<file path="src/rtl/led_anim_sched.sv">
// Command scheduler between the IR remote decoder and the LED animation datapath.
// It applies each decoded button press once, then ignores the remote for a holdoff
// window and until the button is released. It holds the speed level and the
// selected animation, and it generates the frame-step pulse and the frame index.
module led_anim_sched #(
    parameter int unsigned BASE_DIV = 1000000,
    parameter int unsigned HOLDOFF  = 2000000,
    parameter int unsigned FRAMES   = 8
) (
    input  logic       clk,
    input  logic       rst,
    input  logic [2:0] cmd,
    output logic [2:0] speed,
    output logic [1:0] anim_sel,
    output logic [2:0] frame,
    output logic       step,
    output logic       cmd_ack
);

    localparam int unsigned PW = $clog2(BASE_DIV);
    localparam int unsigned HW = (HOLDOFF > 1) ? $clog2(HOLDOFF) : 1;
    localparam logic [PW-1:0] PRE_LAST   = PW'(BASE_DIV - 1);
    localparam logic [HW-1:0] HOLD_LAST  = HW'(HOLDOFF - 1);
    localparam logic [2:0]    FRAME_LAST = 3'(FRAMES - 1);

    typedef enum logic [1:0] {
        ST_IDLE  = 2'd0,
        ST_APPLY = 2'd1,
        ST_HOLD  = 2'd2
    } state_t;

    state_t        state_q,   state_d;
    logic [2:0]    cmd_lat_q, cmd_lat_d;
    logic [HW-1:0] hold_q,    hold_d;
    logic [PW-1:0] pre_q,     pre_d;
    logic [2:0]    div_q,     div_d;
    logic [2:0]    speed_q,   speed_d;
    logic [1:0]    anim_q,    anim_d;
    logic [2:0]    frame_q,   frame_d;
    logic          step_q,    step_d;
    logic          ack_q,     ack_d;
    logic          base_tick;
    logic          step_due;

    // Next-state logic: timebase, step divider, frame counter and command FSM.
    always_comb begin
        state_d   = state_q;
        cmd_lat_d = cmd_lat_q;
        hold_d    = hold_q;
        speed_d   = speed_q;
        anim_d    = anim_q;
        ack_d     = 1'b0;

        // Prescaler wraps after its last count; that count is the base tick.
        base_tick = (pre_q == PRE_LAST);
        // limit-1 = 7-speed; ">=" lets a speed-up below div_q step on the next tick.
        step_due  = base_tick && (div_q >= (3'd7 - speed_q));

        if (base_tick) begin
            pre_d = '0;
        end else begin
            pre_d = pre_q + PW'(1);
        end

        if (step_due) begin
            div_d = 3'd0;
        end else if (base_tick) begin
            div_d = div_q + 3'd1;
        end else begin
            div_d = div_q;
        end

        step_d = step_due;
        if (step_due) begin
            frame_d = (frame_q == FRAME_LAST) ? 3'd0 : (frame_q + 3'd1);
        end else begin
            frame_d = frame_q;
        end

        case (state_q)
            ST_IDLE: begin
                if (cmd inside {3'd1, 3'd2, 3'd3, 3'd4, 3'd5}) begin
                    cmd_lat_d = cmd;
                    state_d   = ST_APPLY;
                end else begin
                    state_d   = ST_IDLE;
                end
            end
            ST_APPLY: begin
                ack_d   = 1'b1;
                hold_d  = '0;
                state_d = ST_HOLD;
                case (cmd_lat_q)
                    3'd1: speed_d = (speed_q == 3'd0) ? 3'd0 : (speed_q - 3'd1);
                    3'd2: speed_d = (speed_q == 3'd7) ? 3'd7 : (speed_q + 3'd1);
                    3'd3, 3'd4, 3'd5: begin
                        // Animation select restarts the sequence and overrides a due step.
                        anim_d  = 2'(cmd_lat_q - 3'd3);
                        frame_d = 3'd0;
                        pre_d   = '0;
                        div_d   = 3'd0;
                        step_d  = 1'b0;
                    end
                    default: speed_d = speed_q;
                endcase
            end
            ST_HOLD: begin
                if (hold_q == HOLD_LAST) begin
                    // Leave only once the button is released, so a held key never repeats.
                    if (cmd == 3'd0) begin
                        state_d = ST_IDLE;
                    end else begin
                        state_d = ST_HOLD;
                    end
                end else begin
                    hold_d = hold_q + HW'(1);
                end
            end
            default: state_d = ST_IDLE;
        endcase
    end

    // State and output registers with synchronous reset.
    always_ff @(posedge clk) begin
        if (rst) begin
            state_q   <= ST_IDLE;
            cmd_lat_q <= 3'd0;
            hold_q    <= '0;
            pre_q     <= '0;
            div_q     <= 3'd0;
            speed_q   <= 3'd3;
            anim_q    <= 2'd0;
            frame_q   <= 3'd0;
            step_q    <= 1'b0;
            ack_q     <= 1'b0;
        end else begin
            state_q   <= state_d;
            cmd_lat_q <= cmd_lat_d;
            hold_q    <= hold_d;
            pre_q     <= pre_d;
            div_q     <= div_d;
            speed_q   <= speed_d;
            anim_q    <= anim_d;
            frame_q   <= frame_d;
            step_q    <= step_d;
            ack_q     <= ack_d;
        end
    end

    assign speed    = speed_q;
    assign anim_sel = anim_q;
    assign frame    = frame_q;
    assign step     = step_q;
    assign cmd_ack  = ack_q;

endmodule

</file>
<file path="config.mk">
export PLATFORM = ihp-sg13g2
export DESIGN_NAME = led_anim_sched
export DESIGN_NICKNAME = d
export VERILOG_FILES = /design/src/rtl/led_anim_sched.sv
export SDC_FILE = /design/constraint.sdc
export NUM_CORES = 1
export LEC_CHECK = 0
export ABC_AREA = 1
export BUFFER_PORTS_ARGS = -buffer_cell sg13g2_buf_4
export CORE_ASPECT_RATIO = 0.8
export CORE_MARGIN = 22
export CORE_UTILIZATION = 45
export DETAILED_ROUTE_END_ITERATION = 7
export PLACE_DENSITY = 0.72
export SLEW_MARGIN = 20
export SYNTH_ARGS = -nofsm -noshare
export SYNTH_HDL_FRONTEND = slang
export SYNTH_SLANG_ARGS = --single-unit
</file>
<file path="constraint.sdc">
create_clock -name clk -period 2.8 [get_ports clk]
set_input_delay 0.56 -clock clk [delete_from_list [all_inputs] [get_ports clk]]
set_output_delay 0.56 -clock clk [all_outputs]
set_load 0.02 [all_outputs]
</file>
==> metrics.md <==
| Metric | Value |
|---|---|
| Outcome | `complete, but fails checks` |
| Violated checks | `max-fanout violations` |
| Post-Synthesis Cell Area | `0.00515 mm^2` |
| Flop-to-flop setup slack | `880 ps` |
| Crit path capture | `pre_q[19]$_SDFF_PP0_` |
| Post-cts gate resize count | `0` |
| CP max stage cell | `sg13g2_nand4_1` |
| DIE HEIGHT | `140 um` |
| Clock tree skew after final layout | `roughly 3.9 ps` |
| Number of different library cells in the post-synthesis netlist | `28` |
| Slew headroom | `0.858` |
| Worst reg-to-reg path cell count | `11` |
| Setup WS post-layout | `882 ps` |
| Number of buffers inserted by port buffering | `14` |
| Reported max-cap violation count | `0` |
| Portion of synthesized cell area occupied by the leading cell type | `0.561` |
| DR iter-0 viols | `85` |
| Synthesized flop and latch total | `approximately 60` |
| Endpoint of the most critical register-to-register path | `pre_q[19]$_SDFF_PP0_` |
| Critical path startpoint | `pre_q[0]$_SDFF_PP0_` |
| Worst-path cell chain | `nand2_2, nor3_2, nand4_1, nor3_2, nand3_1, nor3_2, nand3_1, nor3_2, nand2_2, nand2b_2, nor2b_2` |
| Clock-pin slew of the registers on the worst-case setup and hold paths | `~30 ps` |
| Transition time of the tightest slew-check pin | `around 360 ps` |
| Die Wd | `164 um` |
| Setup violations, final | `0` |
| Peak supply drop | `0.00284 V` |
| Max-slew violations | `0` |
| Pin count of the biggest net entering global routing | `17` |
| Leakage power figure | `between 300 and 400 nW` |
| Number of tap cells inserted | `0` |
| Final worst path period share | `0.685` |
| Worst hold-check path type | `reg -> reg` |
| Synth Flop Type | `sg13g2_dfrbpq_1` |
| Depth of the critical timing path with buffers and inverters included | `11` |
| Detailed-routing iteration count for the pre-antenna-repair pass | `4` |
| Wire length of the first global-routing pass | `12.8 mm` |
| Power consumption | `between 1.5 and 2 mW` |
| Fraction of final layout cells with drive strength greater than 1 | `0.0930` |
| Worst-path fanout max | `4` |
| Startpoint class of the critical path | `flop` |
| Pwr/cell area | `between 300 and 400 mW/mm^2` |
| Number of diodes added for antenna fixing | `0` |
| Count of nets after finishing | `about 430` |
| Average cell area after synthesis | `~15 um^2` |
| Total number of clock tree sinks | `59` |
| Sequential area share after synthesis | `0.561` |
| Max-fanout violation count | `1` |
| Area added between synthesis and finish | `20.5%` |
| I/O pins | `15` |
| Placement Setup Slack | `between 900 and 1000 ps` |
| Area of the placeable core | `between 0.01 and 0.015 mm^2` |
| Bufs on Longest Clock Path | `2` |
| Cell count after synthesis | `334` |
| Avg WL per Cell | `between 15 and 20 um` |
| Endpoints failing hold | `0` |
| Initial Util | `0.456` |
| Required time at the worst-slack endpoint | `~3000 ps` |
| Cell types with the largest area share after synthesis | `sg13g2_dfrbpq_1 (56%), sg13g2_nor2_1 (7.6%), sg13g2_nor3_1 (7.4%)` |
| Arrival time at the worst endpoint | `2120 ps` |
| Tot GR Track Use | `0.0489` |
| HPWL reported at the end of detailed placement | `around 5.7 mm` |
| Number of buffers added to fix hold violations after cts | `0` |
| Die outline area | `between 0.02 and 0.025 mm^2` |
| Tmin final | `~1900 ps` |
| Startpoint of the worst register-to-register path | `pre_q[0]$_SDFF_PP0_` |
| Sum of routed wire length over all layers | `between 7 and 8 mm` |
| Sum of negative setup slack | `0 ps` |
| Total vias in the final route | `between 2000 and 2500` |
| Number of buffers added for setup after CTS | `0` |
| TritonCTS clock tree | `done` |
| Routability cong. | `roughly 0.46` |
| Fmax | `521 MHz` |
| CTS root buf | `sg13g2_buf_4` |
| Floorplan row count | `25` |
| Vias per inst | `5.17` |
| CP max stage delay | `between 200 and 250 ps` |
| Cell mode on critical path | `sg13g2_nor3_2` |
| Unrepaired setup endpoints after global routing | `false` |
| Count of yosys warnings during synthesis | `1` |
| CP delay by family, top | `simple AND/OR/NAND/NOR gates` |
| Tightest hold margin | `between 200 and 300 ps` |
| Number of CTS-inserted buffers | `17` |
| Vias in the first global route | `between 2000 and 2500` |
| Class of the most critical setup path | `reg -> reg` |
| Crit. End Element | `flop` |
| # DRC | `0` |
| CTS HTree Levels | `4` |
| Clock network latency to the later pin of the worst-skew pair | `about 330 ps` |
| Worst path bufs/invs | `0` |
| Antenna Nets Post-Route | `0` |
| Antenna violations before repair | `0` |
| Post-synth top area cell | `sg13g2_dfrbpq_1` |
| Overflow left after global routing | `0` |
==> state kept, by name (all words and copies together) (netlist names) <==
register and count:
state_q 2, speed 3, frame 3, hold_q 21
pre_q 20, cmd_lat_q 3, anim_sel 2, step 1
cmd_ack 1, div_q 3
==> cells in the mapped netlist (4+ instances only) <==
library cell	count
sg13g2_dfrbpq_1	59
sg13g2_nor2_1	54
sg13g2_inv_1	52
sg13g2_nor3_1	42
sg13g2_nand2_1	28
sg13g2_a21oi_1	17
sg13g2_nand3_1	16
sg13g2_o21ai_1	15
sg13g2_nor2b_1	8
sg13g2_and2_1	7
sg13g2_nand4_1	5
sg13g2_a22oi_1	4
sg13g2_nor3_2	4
==> where the power goes <==
| group | switching, mW | internal, mW | total (mW) |
|---|---|---|---|
| Sequential | 0.00989 | 1.16 | 1.17 |
| Clock | 0.236 | 0.434 | 0.671 |
| Combinational | 0.0604 | 0.0257 | 0.0861 |
==> worst reg2reg max path: stages (launching register included) <==
cell	delay, ps
sg13g2_dfrbpq_1	200
sg13g2_nand2_2	80
sg13g2_nor3_2	140
sg13g2_nand4_1	230
sg13g2_nor3_2	170
sg13g2_nand3_1	210
sg13g2_nor3_2	170
sg13g2_nand3_1	200
sg13g2_nor3_2	180
sg13g2_nand2_2	90
sg13g2_nand2b_2	40
sg13g2_nor2b_2	90
==> stage by stage <==
stage,instance area (um^2),util,std cells
after floorplan,5570,-,392
after global placement,5790,0.513,408
after detailed placement,5790,0.513,408
after CTS,6210,0.550,430
after global routing,6210,0.550,430
final,6210,0.550,430
==> cell families (layout without fill, tap and decap cells) <==
group / Yosys count / in the layout / synth area share
compound gates: 38 / 38 / 0.0700
simple gates: 177 / 177 / 0.297
buf+inv: 55 / 93 / 0.0592
flops: 59 / 59 / 0.561
xor+xnor: 4 / 4 / 0.0113
other cells: 1 / 59 / 0.00141
==> final cells by class <==
cell class / count / area, um^2
Inverter: 52 / 283
Tie cell: 59 / 428
Multi-Input combinational cell: 219 / 1950
Clock inverter: 5 / 27.2
Clock buffer: 17 / 392
Timing Repair Buffer: 19 / 240
Fill cell: 643 / 5080
Sequential cell: 59 / 2890
==> cells in the final DEF, fill, tap and decap left out, drive strengths merged <==
| master | Yosys | final |
|---|---|---|
| dfrbpq | 59 | 59 |
| tiehi | 1 | 59 |
| inv | 52 | 57 |
| nor2 | 55 | 55 |
| nor3 | 46 | 46 |
| buf | 3 | 36 |
| nand2 | 30 | 30 |
| a21oi | 17 | 17 |
| nand3 | 16 | 16 |
| o21ai | 15 | 15 |
| nor2b | 9 | 9 |
| and2 | 7 | 7 |
| nand4 | 5 | 5 |
| a22oi | 4 | 4 |
| nor4 | 3 | 3 |
| xnor2 | 3 | 3 |
| and3 | 2 | 2 |
| nand2b | 2 | 2 |
| a21o | 1 | 1 |
| nand3b | 1 | 1 |
| xor2 | 1 | 1 |
| or4 | 1 | 1 |
| a221oi | 1 | 1 |
==> routing by layer <==
layer	routed length [um]	track usage	share of wire	vias to the layer above
Metal1	-	-	-	1270
Metal4	77	0	0.010	2
Metal2	3970	0.118	0.53	936
Metal3	3420	0.0819	0.46	17
Metal5	1	0	0.00013	-
==> how the worst min path moves through the flow <==
| stage | startpoint | endpoint | slack, ps | cells after the start |
|---|---|---|---|---|
| finish | pre_q[0]$_SDFF_PP0_ | pre_q[0]$_SDFF_PP0_ | 280 | 1 |
| global route | pre_q[0]$_SDFF_PP0_ | pre_q[0]$_SDFF_PP0_ | 290 | 1 |
| CTS | pre_q[0]$_SDFF_PP0_ | pre_q[0]$_SDFF_PP0_ | 280 | 1 |
| detailed placement | pre_q[0]$_SDFF_PP0_ | pre_q[0]$_SDFF_PP0_ | 270 | 1 |
| global placement | pre_q[0]$_SDFF_PP0_ | pre_q[0]$_SDFF_PP0_ | 270 | 1 |
| floorplan | pre_q[0]$_SDFF_PP0_ | pre_q[0]$_SDFF_PP0_ | 260 | 1 |
Power figures use the tool's default switching activity.
